==> config.mk <==
export PLATFORM = ihp-sg13g2
export DESIGN_NAME = df_mac
export DESIGN_NICKNAME = d
export VERILOG_FILES = /design/src/rtl/df_mac_pkg.sv /design/src/rtl/df_mul.sv /design/src/rtl/df_mac.sv
export SDC_FILE = /design/constraint.sdc
export NUM_CORES = 1
export LEC_CHECK = 0
export ABC_AREA = 1
export BUFFER_PORTS_ARGS = -buffer_cell sg13g2_buf_1
export CAP_MARGIN = 20
export CELL_PAD_IN_SITES_DETAIL_PLACEMENT = 0
export CELL_PAD_IN_SITES_GLOBAL_PLACEMENT = 1
export CORE_MARGIN = 20
export CORE_UTILIZATION = 25
export CTS_CLUSTER_DIAMETER = 120
export DETAILED_ROUTE_END_ITERATION = 6
export GPL_ROUTABILITY_DRIVEN = 1
export PLACE_DENSITY_LB_ADDON = 0.1
export SLEW_MARGIN = 15
export SYNTH_ARGS = -nofsm -noshare
export SYNTH_HDL_FRONTEND = slang
export SYNTH_SLANG_ARGS = --single-unit
==> constraint.sdc <==
create_clock -name clk -period 5.05 [get_ports clk]
set_input_delay 0.7575 -clock clk [delete_from_list [all_inputs] [get_ports clk]]
set_output_delay 0.7575 -clock clk [all_outputs]
set_load 0.01 [all_outputs]
==> src/rtl/df_mac_pkg.sv <==
// Shared widths, Q4.12 constants and FSM encodings for the data-feed MAC.
package df_mac_pkg;

  localparam int unsigned DATA_WIDTH = 16;
  localparam int unsigned FRAC_BITS  = 12;
  localparam int unsigned ACC_WIDTH  = 36;

  typedef logic [DATA_WIDTH-1:0] word_data_bus_t;
  typedef logic [2:0]            word_addr_bus_t;

  localparam logic [DATA_WIDTH-1:0] ONE_Q   = 16'h1000;
  localparam logic [DATA_WIDTH-1:0] SAT_MAX = 16'h7FFF;
  localparam logic [DATA_WIDTH-1:0] SAT_MIN = 16'h8000;

  localparam logic [1:0] DF_IDLE  = 2'd0;
  localparam logic [1:0] DF_RUN   = 2'd1;
  localparam logic [1:0] DF_DRAIN = 2'd2;
  localparam logic [1:0] DF_OUT   = 2'd3;

endpackage

==> src/rtl/df_mul.sv <==
// Registered signed multiplier: one product per enabled cycle, with a matching valid flag.
module df_mul #(
  parameter int unsigned DATA_W = 16
) (
  input  logic                         clk,
  input  logic                         rst,
  input  logic                         en_i,
  input  logic [DATA_W-1:0]            a_i,
  input  logic [DATA_W-1:0]            b_i,
  output logic signed [2*DATA_W-1:0]   p_o,
  output logic                         valid_o
);

  logic signed [2*DATA_W-1:0] prod_q, prod_d;
  logic                       valid_q, valid_d;

  // Next product: capture only when enabled so the last value stays visible.
  always_comb begin
    prod_d  = prod_q;
    valid_d = en_i;
    if (en_i) begin
      prod_d = $signed(a_i) * $signed(b_i);
    end
  end

  // Product and valid registers.
  always_ff @(posedge clk or posedge rst) begin
    if (rst) begin
      prod_q  <= '0;
      valid_q <= 1'b0;
    end else begin
      prod_q  <= prod_d;
      valid_q <= valid_d;
    end
  end

  assign p_o     = prod_q;
  assign valid_o = valid_q;

endmodule

==> src/rtl/df_mac.sv <==
// Neuron accumulate stage: sequences the 8:1 feed mux, multiplies each operand by a stored
// weight, accumulates, then rounds / saturates / optionally ReLUs into a valid/ready output.
module df_mac
  import df_mac_pkg::*;
#(
  parameter int unsigned DATA_W = DATA_WIDTH,
  parameter int unsigned FRAC   = FRAC_BITS,
  parameter int unsigned ACC_W  = ACC_WIDTH,
  parameter int unsigned ACT    = 0
) (
  input  logic              clk,
  input  logic              reset,
  input  logic              start,
  output logic              busy,
  output logic [2:0]        sel,
  input  logic [DATA_W-1:0] data_i,
  input  logic              w_we,
  input  logic [2:0]        w_addr,
  input  logic [DATA_W-1:0] w_data,
  output logic [DATA_W-1:0] out_data,
  output logic              out_valid,
  input  logic              out_ready
);

  localparam logic signed [ACC_W-1:0] HALF_LSB = ACC_W'(1) << (FRAC - 1);
  localparam logic signed [ACC_W-1:0] MAX_R    = (ACC_W'(1) << (DATA_W - 1)) - ACC_W'(1);
  localparam logic signed [ACC_W-1:0] MIN_R    = -(ACC_W'(1) << (DATA_W - 1));
  localparam logic [DATA_W-1:0]       SAT_HI   = {1'b0, {(DATA_W-1){1'b1}}};
  localparam logic [DATA_W-1:0]       SAT_LO   = {1'b1, {(DATA_W-1){1'b0}}};

  logic [1:0]                   state_q, state_d;
  logic [2:0]                   sel_q, sel_d;
  logic                         drain_q, drain_d;
  logic signed [ACC_W-1:0]      acc_q, acc_d;
  logic [DATA_W-1:0]            out_data_q, out_data_d;
  logic                         out_valid_q, out_valid_d;
  logic [7:0][DATA_W-1:0]       w_q, w_d;

  logic                         mul_en;
  logic signed [2*DATA_W-1:0]   prod;
  logic                         prod_valid;
  logic signed [ACC_W-1:0]      prod_ext;
  logic signed [ACC_W-1:0]      rnd_sum;
  logic signed [ACC_W-1:0]      rnd;
  logic [DATA_W-1:0]            sat_res;
  logic [DATA_W-1:0]            act_res;
  logic                         start_acc;

  assign start_acc = (state_q == DF_IDLE) && start;
  assign mul_en    = (state_q == DF_RUN);

  df_mul #(
    .DATA_W (DATA_W)
  ) u_mul (
    .clk     (clk),
    .rst     (reset),
    .en_i    (mul_en),
    .a_i     (data_i),
    .b_i     (w_q[sel_q]),
    .p_o     (prod),
    .valid_o (prod_valid)
  );

  assign prod_ext = {{(ACC_W-2*DATA_W){prod[2*DATA_W-1]}}, prod};

  // Weight file: writable only outside an evaluation so the set is frozen while it runs.
  always_comb begin
    w_d = w_q;
    if (w_we && ((state_q == DF_IDLE) || (state_q == DF_OUT))) begin
      w_d[w_addr] = w_data;
    end
  end

  // Accumulator: cleared on start acceptance, then sums each product as it leaves stage 1.
  always_comb begin
    acc_d = acc_q;
    if (start_acc) begin
      acc_d = '0;
    end else if (prod_valid) begin
      acc_d = acc_q + prod_ext;
    end
  end

  // Round half up, saturate to the output width, then optional ReLU.
  always_comb begin
    rnd_sum = acc_q + HALF_LSB;
    rnd     = rnd_sum >>> FRAC;
    if (rnd > MAX_R) begin
      sat_res = SAT_HI;
    end else if (rnd < MIN_R) begin
      sat_res = SAT_LO;
    end else begin
      sat_res = rnd[DATA_W-1:0];
    end
    act_res = sat_res;
    if ((ACT != 0) && sat_res[DATA_W-1]) begin
      act_res = '0;
    end
  end

  // Sequencer FSM: IDLE -> RUN (8 operands) -> DRAIN (2 cycles) -> OUT (hold until ready).
  always_comb begin
    state_d     = state_q;
    sel_d       = sel_q;
    drain_d     = drain_q;
    out_data_d  = out_data_q;
    out_valid_d = out_valid_q;
    case (state_q)
      DF_IDLE: begin
        if (start) begin
          state_d = DF_RUN;
          sel_d   = 3'd0;
        end
      end
      DF_RUN: begin
        if (sel_q == 3'd7) begin
          state_d = DF_DRAIN;
          sel_d   = 3'd0;
          drain_d = 1'b0;
        end else begin
          sel_d = sel_q + 3'd1;
        end
      end
      DF_DRAIN: begin
        // Second drain cycle: the last product has been accumulated into acc_q.
        if (drain_q) begin
          state_d     = DF_OUT;
          drain_d     = 1'b0;
          out_valid_d = 1'b1;
          out_data_d  = act_res;
        end else begin
          drain_d = 1'b1;
        end
      end
      DF_OUT: begin
        if (out_ready) begin
          state_d     = DF_IDLE;
          out_valid_d = 1'b0;
        end
      end
      default: begin
        state_d = DF_IDLE;
      end
    endcase
  end

  // State, datapath and output registers.
  always_ff @(posedge clk or posedge reset) begin
    if (reset) begin
      state_q     <= DF_IDLE;
      sel_q       <= 3'd0;
      drain_q     <= 1'b0;
      acc_q       <= '0;
      out_data_q  <= '0;
      out_valid_q <= 1'b0;
      w_q         <= '0;
    end else begin
      state_q     <= state_d;
      sel_q       <= sel_d;
      drain_q     <= drain_d;
      acc_q       <= acc_d;
      out_data_q  <= out_data_d;
      out_valid_q <= out_valid_d;
      w_q         <= w_d;
    end
  end

  assign busy      = (state_q != DF_IDLE);
  assign sel       = sel_q;
  assign out_data  = out_data_q;
  assign out_valid = out_valid_q;

endmodule

==> results.yml, run 1 <==
outcome:
  status: "finished clean"
final_layout:
  fillers: 11500
  drive_gt1_share_pct: 6.056
  ff_latch_area_um2: 10780
  fin_area_um2: 44000
  fin_nets: 3650
  syn_to_final_growth_pct: 6.308
  multiInputGateArea_um2: 26720
clocking:
  clockBufferDepth: 3
  htreeDepth: 3
  clock-root-buffer: "buf_16"
  cts_buffers: 39
  cts_tree: "done"
  clkSinkCount: 220
  cts_hold_buf: 0
  clock_latency_ns: 0.28
  clk_pin_slew_ns: 0.02
floorplanning:
  die_w_um: 446.9
  core_um2: 162900
  tap_cells: 0
  floorplan.initialDensity_pct: 25.41
  die_area_um2: 199700
  std_cell_rows: 106
  io_pins: 61
  die_y_um: 446.9
critical_path:
  path_max_fanout: 8
  crit_top_cell: "nand2_1"
  end_kind: "register"
  slowest_stage: "dfrbpq_1"
  cpPeakStageDelay_ns: 0.20
  crit_required_ns: 5.21
  worstSetupPathType: "reg -> reg"
  crit_arrival_ns: 4.68
  start_kind: "register"
place:
  dp_hpwl_um: 85220
  portBuffers: 60
  postPlaceCellArea_um2: 41490
  pre_cts_slack_ns: 0.1945
  gp_congestion: 0.4784
logic_synthesis:
  synth_top_cell_by_area: "dfrbpq_1"
  synthSimpleGateAreaFrac_pct: 31.09
  yosysUniqueCellTypes: 33
  yosys-top-cells-area: "dfrbpq_1, nand2_1, xor2_1"
  synth.avg_cell_area_um2: 12.00
  synthCells: 3448
  ys_warn_count: 1
  yosysMostFrequentCell: "nand2_1"
  syn_nets: 3488
  yosysSeqAreaShare_pct: 26.04
  syn_area_um2: 41390
  synth-seq-cells: 220
  synth_mux_area_share_pct: 3.814
  yosys.area_share.xor_xnor_pct: 17.43
  synth_comb_area_leader: "simple AND/OR/NAND/NOR gates"
  ys.flop_type: "dfrbpq_1"
  synthDominantCellAreaShare_pct: 26.04
  synth-compound-area-share_pct: 12.07
  ys_top_cells_by_count: "nand2_1, nor2_1, inv_1"
timing:
  setup-violations-final: 0
  period_minus_slack_ns: 4.519
  finClkSkew_ns: 0.01060
  finalCritPeriodShare_pct: 89.49
  maxSlewViolCount: 0
  setup_slack_ns: 0.5307
  worst-slew-pin-transition_ns: 1.043
  finalHoldViolations: 0
  maxSlewHeadroom_pct: 58.42
  max_freq_mhz: 221.3
  drv_fanout: 0
global_route:
  grt.total_usage_pct: 6.514
  grt_max_degree: 9
  antenna_found_initial: 0
  grt_pass1_wl_um: 152800
  grt_overflow: 0
  grt_pass1_vias: 22010
drt:
  ant_nets: 0
  avgViaCountPerCell: 5.846
  via_count: 21150
  drc_errors: 0
  wl_um: 100600
  wire_per_inst_um: 27.82
  drt-pass1-iter-count: 4
  drt_iter0_drc: 740
run:
  maxCapViolCount: 0
min_path:
  min_path_type: "reg -> reg"
## final cells by class
class | count | share of cell area, %
multi-input combinational | 2684 | 60.73
sequential | 220 | 24.50
timing repair buffer | 301 | 5.658
inverter | 364 | 4.598
clock buffer | 43 | 4.433
clock inverter | 4 | 0.07010
antenna | 1 | 0.01237
## layout by cell type, fill, tap and decap left out, drive strengths merged
cell type,instances
or2,4
nor2,400
nor4,2
nor2b,68
a21o,69
nand3b,18
inv,368
and3,1
o21ai,170
nand4,8
nand3,247
dfrbpq,220
nand2,664
a221oi,8
a21oi,230
and2,73
a22oi,33
nand2b,87
nor3,18
buf,344
mux2,87
xnor2,231
xor2,266
antennanp,1
## metrics by stage
stage	hold slack, ns	instances	setup TNS (ns)	util, %
6_report	0.2918	3617	0	27.01
5_1_grt	0.3086	3616	-0.03188	27.01
4_1_cts	0.2948	3574	0	26.69
3_5_place_dp	0.2883	3527	0	25.47
3_3_place_gp	0.2831	3527	0	25.47
2_1_floorplan	0.2780	3448	0	-
## what timing repair did
action | in CTS | in global routing
setup buffers | 0 | 42
endpoints found under the setup margin | 0 | 7
resized for setup | 0 | 40
## metal layers
layer,up-vias,track usage [%],wire length [um]
Metal1,11390,-,-
Metal2,9606,13.15,45840
Metal3,150,12.83,54030
Metal4,0,0.01451,755
Metal5,-,0,0
## cells by family (layout without fill, tap and decap cells)
logic type                Yosys count  after routing
buffers and inverters             544            712
xor gates and xnor gates          497            497
and+or+nand+nor                  1590           1590
DFF                               220            220
other                               0              1
muxes                              87             87
AOI/OAI and AO/OA                 510            510
## path summary, 6_finish.rpt
kind	from	cells after the start	slack (ns)	endpoint
worst min-delay path	out_data[11]	2	0.29	out_data[11]
max in group asynchronous	reset	7	3.03	out_data[14]
min in group asynchronous	reset	3	1.07	acc_q[33]
worst min register to register	out_data[11]	2	0.29	out_data[11]
worst max register to register	sel[1]	44	0.53	u_mul.p_o[30]
worst max-delay path	sel[1]	44	0.53	u_mul.p_o[30]
## sequential cells by signal, summed over array words and instances (netlist names)
signal         count
acc_q             36
drain_q            1
out_data          16
out_valid          1
sel                3
state_q            2
u_mul.p_o         32
u_mul.valid_o      1
w_q              128
## worst max-delay path: cells and delay by family, from the launching register on
| kind | cells | cell delay [ns] |
|---|---|---|
| XOR/XNOR | 5 | 0.74 |
| buffers and inverters | 6 | 0.69 |
| AO/OA/AOI/OAI | 1 | 0.06 |
| AND/OR/NAND/NOR | 32 | 2.71 |
| flip-flops | 1 | 0.20 |
Power of run 1 is not shown: default switching activity piles up to over one toggle a cycle in this logic, so the estimate is an artifact.
==> run 2, diff against run 1 <==
--- a/config.mk
+++ b/config.mk
@@ -9,7 +9,7 @@
 export BUFFER_PORTS_ARGS = -buffer_cell sg13g2_buf_1
 export CAP_MARGIN = 20
 export CELL_PAD_IN_SITES_DETAIL_PLACEMENT = 0
-export CELL_PAD_IN_SITES_GLOBAL_PLACEMENT = 1
+export CELL_PAD_IN_SITES_GLOBAL_PLACEMENT = 2
 export CORE_MARGIN = 20
 export CORE_UTILIZATION = 25
 export CTS_CLUSTER_DIAMETER = 120
==> results.yml, run 2 (synthesized netlist as in run 1, its figures left out) <==
drt:
  wl_metal3_um: 50790
  avgViaCountPerCell: 5.826
  ant_nets: 0
  drc_errors: 0
  wl_metal4_um: 1110
  wl_metal2_um: 53110
  drt-pass1-iter-count: 5
  wl_um: 105000
  drt_iter0_drc: 644
  wire_per_inst_um: 28.70
  via_count: 21320
critical_path:
  worstSetupPathType: "reg -> reg"
  crit_required_ns: 5.19
  path_max_fanout: 8
  reg2reg_to: "u_mul.p_o[30]"
  end_kind: "register"
  start_kind: "register"
  critical-path-top-delay-family: "simple AND/OR/NAND/NOR gates"
  cpPeakStageDelay_ns: 0.23
  reg2reg_from: "sel[1]"
  crit_arrival_ns: 4.68
  r2r_slack_ns: 0.50
  crit_buf_inv: 9
  reg2regPathDepth: 45
  slowest_stage: "dfrbpq_2"
  crit_top_cell: "nand2_1"
clocking:
  cts_tree: "done"
  clockBufferDepth: 3
  htreeDepth: 2
  clock-root-buffer: "buf_16"
  cts_buffers: 33
  clock_latency_ns: 0.26
  cts_hold_buf: 0
  clkSinkCount: 220
  clk_pin_slew_ns: 0.03
final_layout:
  drive_gt1_share_pct: 6.366
  layout_common_cells: "nand2_1, nor2_1, inv_1, buf_1, xor2_1"
  final_cell_count_no_fill: 3660
  syn_to_final_growth_pct: 6.650
  diodes: 0
  layout_commonest_cell: "nand2_1"
  fin_nets: 3701
  regMostFlops: "w_q"
  largest_reg_flops: 128
timing:
  drv_fanout: 0
  finalHoldViolations: 0
  worst-slew-pin-transition_ns: 0.8986
  period_minus_slack_ns: 4.547
  max_freq_mhz: 219.9
  maxSlewViolCount: 0
  setup_tns_ns: 0
  finClkSkew_ns: 0.006381
  maxSlewHeadroom_pct: 64.16
  finalCritPeriodShare_pct: 90.05
  setup-violations-final: 0
outcome:
  status: "finished clean"
global_route:
  grt_max_degree: 9
  antenna_found_initial: 0
  grt_pass1_wl_um: 156500
  grt_pass1_vias: 22000
  grt.total_usage_pct: 6.684
  grt_overflow: 0
run:
  maxCapViolCount: 0
place:
  gp_congestion: 0.4807
  dp_cells: 3565
  portBuffers: 60
  dp_hpwl_um: 89330
floorplanning:
  die_w_um: 446.9
  std_cell_rows: 106
  core_um2: 162900
  io_pins: 61
  die_area_um2: 199700
  tap_cells: 0
  floorplan.initialDensity_pct: 25.41
  die_y_um: 446.9
min_path:
  min_from: "out_data[0]"
  min_path_cells: 2
  min_to: "out_data[0]"
  min_path_type: "reg -> reg"
## run 2: area by class of cell
cell class | count | area (um^2)
fill | 11500 | 118800
clock buffer | 33 | 1497
inverter | 364 | 2030
clock inverter | 1 | 10.89
multi-input combinational | 2684 | 26760
sequential | 220 | 10780
timing repair buffer | 358 | 3061
## run 2: worst max-delay path by stage
| stage | start | depth (start not counted) | slack, ns | to |
|---|---|---|---|---|
| 6_report | sel[1] | 45 | 0.50 | u_mul.p_o[30] |
| 3_5_place_dp | data_i[0] | 44 | 0.06 | u_mul.p_o[30] |
| 4_1_cts | sel[0] | 47 | 0.11 | u_mul.p_o[30] |
| 5_1_grt | sel[0] | 51 | -0.04 | u_mul.p_o[30] |
| 3_3_place_gp | data_i[0] | 45 | 0.04 | u_mul.p_o[30] |
| 2_1_floorplan | reset | 1 | 0.36 | acc_q[0] |
## run 2: worst register-to-register path: cells and delay by family (launching register included)
kind,cells,stage delay (ns)
compound gates,1,0.09
simple gates,26,1.80
flops,1,0.23
xor+xnor,9,1.47
buf+inv,9,0.81
## run 2: layer usage
metal	up-vias	global-route usage, %	part of all wire (%)
Metal5	-	0	0.022
Metal3	146	11.84	48
Metal4	2	0	1.1
Metal2	9697	15.16	51
Metal1	11480	-	-
## run 2: through the flow
step           area, um^2  util (%)  setup slack, ns  hold WS (ns)
2_1_floorplan       41390         -           0.3603        0.2780
3_3_place_gp        41790     25.65          0.04442        0.2895
3_5_place_dp        41790     25.65          0.06353        0.2900
4_1_cts             43290     26.58           0.1091        0.2977
5_1_grt             44140     27.10         -0.04014        0.3167
6_report            44140     27.10           0.5025        0.2930
## run 2: what timing repair did
action	in CTS	in global routing
gates resized for setup	0	69
setup endpoints to repair	0	7
setup buffers	0	61
Power of run 2 is left out for the same reason.
==> run 3, diff against run 2 <==
--- a/config.mk
+++ b/config.mk
@@ -11,7 +11,7 @@
 export CELL_PAD_IN_SITES_DETAIL_PLACEMENT = 0
 export CELL_PAD_IN_SITES_GLOBAL_PLACEMENT = 2
 export CORE_MARGIN = 20
-export CORE_UTILIZATION = 25
+export CORE_UTILIZATION = 31
 export CTS_CLUSTER_DIAMETER = 120
 export DETAILED_ROUTE_END_ITERATION = 6
 export GPL_ROUTABILITY_DRIVEN = 1
==> constraint.sdc (replaced) <==
create_clock -name clk -period 4.92 [get_ports clk]
set_input_delay 0.738 -clock clk [delete_from_list [all_inputs] [get_ports clk]]
set_output_delay 0.738 -clock clk [all_outputs]
set_load 0.01 [all_outputs]
==> results.yml, run 3 (synthesized netlist as in run 1, its figures left out) <==
drt:
  wl_metal3_um: 48640
  dr.max_layer_used: "Metal5"
  via_count: 21260
  wl_metal2_um: 49030
  wl_metal4_um: 1565
  wire_per_inst_um: 27.27
  ant_nets: 0
  drt_iter0_drc: 813
  drt-pass1-iter-count: 5
  drc_errors: 0
  wl_um: 99360
  avgViaCountPerCell: 5.836
clocking:
  clock-root-buffer: "buf_16"
  cts_buffers: 33
  clock_latency_ns: 0.26
  clkSinkCount: 220
  cts_hold_buf: 0
  cts_tree: "done"
  htreeDepth: 2
  clockBufferDepth: 3
  clk_pin_slew_ns: 0.03
critical_path:
  slowest_stage: "dfrbpq_2"
  cpPeakStageDelay_ns: 0.25
  crit_required_ns: 5.05
  reg2reg_from: "sel[0]"
  crit_top_cell: "nand2_2"
  crit_end: "u_mul.p_o[31]"
  path_max_fanout: 8
  r2r_slack_ns: 0.49
  start_kind: "register"
  crit_arrival_ns: 4.56
  worstSetupPathType: "reg -> reg"
  startpoint: "sel[0]"
  end_kind: "register"
  reg2regPathDepth: 40
  reg2reg_to: "u_mul.p_o[31]"
place:
  portBuffers: 60
  dp_hpwl_um: 83780
  dp_cells: 3559
  gp_congestion: 0.4797
final_layout:
  final_cell_count_no_fill: 3643
  largest_reg_flops: 128
  syn_to_final_growth_pct: 6.050
  fillers: 8932
  multiInputGateArea_um2: 26720
  layout_common_cells: "nand2_1, nor2_1, inv_1, xor2_1, buf_1"
  drive_gt1_share_pct: 6.204
  fin_nets: 3684
  ff_latch_area_um2: 10780
  regMostFlops: "w_q"
  layout_commonest_cell: "nand2_1"
  diodes: 0
timing:
  max_freq_mhz: 225.7
  maxSlewViolCount: 0
  rsz0062_at_grt: "false"
  finClkSkew_ns: 0.009821
  whs_ns: 0.2921
  period_minus_slack_ns: 4.432
  maxSlewHeadroom_pct: 55.37
  drv_fanout: 0
  setup-violations-final: 0
  worst-slew-pin-transition_ns: 1.119
  setup_tns_ns: 0
  finalCritPeriodShare_pct: 90.07
  finalHoldViolations: 0
run:
  maxCapViolCount: 0
global_route:
  grt_pass1_wl_um: 149500
  grt_pass1_vias: 21780
  antenna_found_initial: 0
  grt_overflow: 0
  grt_max_degree: 9
  grt.total_usage_pct: 7.698
floorplanning:
  io_pins: 61
  tap_cells: 0
  die_w_um: 405.4
  std_cell_rows: 95
  floorplan.initialDensity_pct: 31.59
  core_um2: 131000
  die_y_um: 405.4
  die_area_um2: 164300
min_path:
  min_path_type: "reg -> reg"
outcome:
  status: "finished clean"
## run 3: cell count changes in the layout (fill, tap and decap cells not counted), moves of 4 or more
cell | before | now
a21oi_2 | 12 | 4
buf_2 | 41 | 50
a21oi_1 | 218 | 226
buf_4 | 22 | 18
buf_1 | 281 | 263
buf_8 | 14 | 10
## run 3: final cells by class
class                           count  area share [%]
Multi-Input combinational cell   2684           60.87
Clock inverter                      1         0.02480
Clock buffer                       33           3.410
Timing Repair Buffer              341           6.515
Sequential cell                   220           24.56
Inverter                          364           4.622
## run 3: stage by stage
step	setup WS (ns)	utilization, %	area, um^2
after floorplan	0.2498	-	41390
after global placement	0.08186	31.82	41690
after detailed placement	0.07753	31.82	41690
after CTS	0.05318	32.98	43200
after global routing	0.002129	33.51	43890
final	0.4884	33.51	43890
## run 3: repair_timing
action                     CTS  global route
resized for setup            0            48
setup endpoints to repair    0            10
setup buffers                0            50
## run 3: worst min path at each step
stage	from	to	slack (ns)	cells past startpoint
2_1_floorplan	drain_q	drain_q	0.28	2
3_3_place_gp	out_data[0]	out_data[0]	0.29	2
3_5_place_dp	out_data[8]	out_data[8]	0.29	2
4_1_cts	out_data[8]	out_data[8]	0.30	2
5_1_grt	out_data[11]	out_data[11]	0.31	2
6_report	out_data[8]	out_data[8]	0.29	2
## run 3: per-layer routing
layer / global-route usage, % / up-vias
Metal1: - / 11450
Metal4: 0.1370 / 2
Metal3: 13.91 / 221
Metal2: 16.95 / 9589
Metal5: 0.03702 / -
## run 3: worst max-delay path, delay by kind of cell, from the launching register on
kind / cells / cell delay (ns)
buffers and inverters: 5 / 0.65
AND/OR/NAND/NOR: 22 / 1.62
XOR/XNOR: 10 / 1.48
AO/OA/AOI/OAI: 3 / 0.29
flip-flops: 1 / 0.25
Power of run 3 is left out for the same reason.
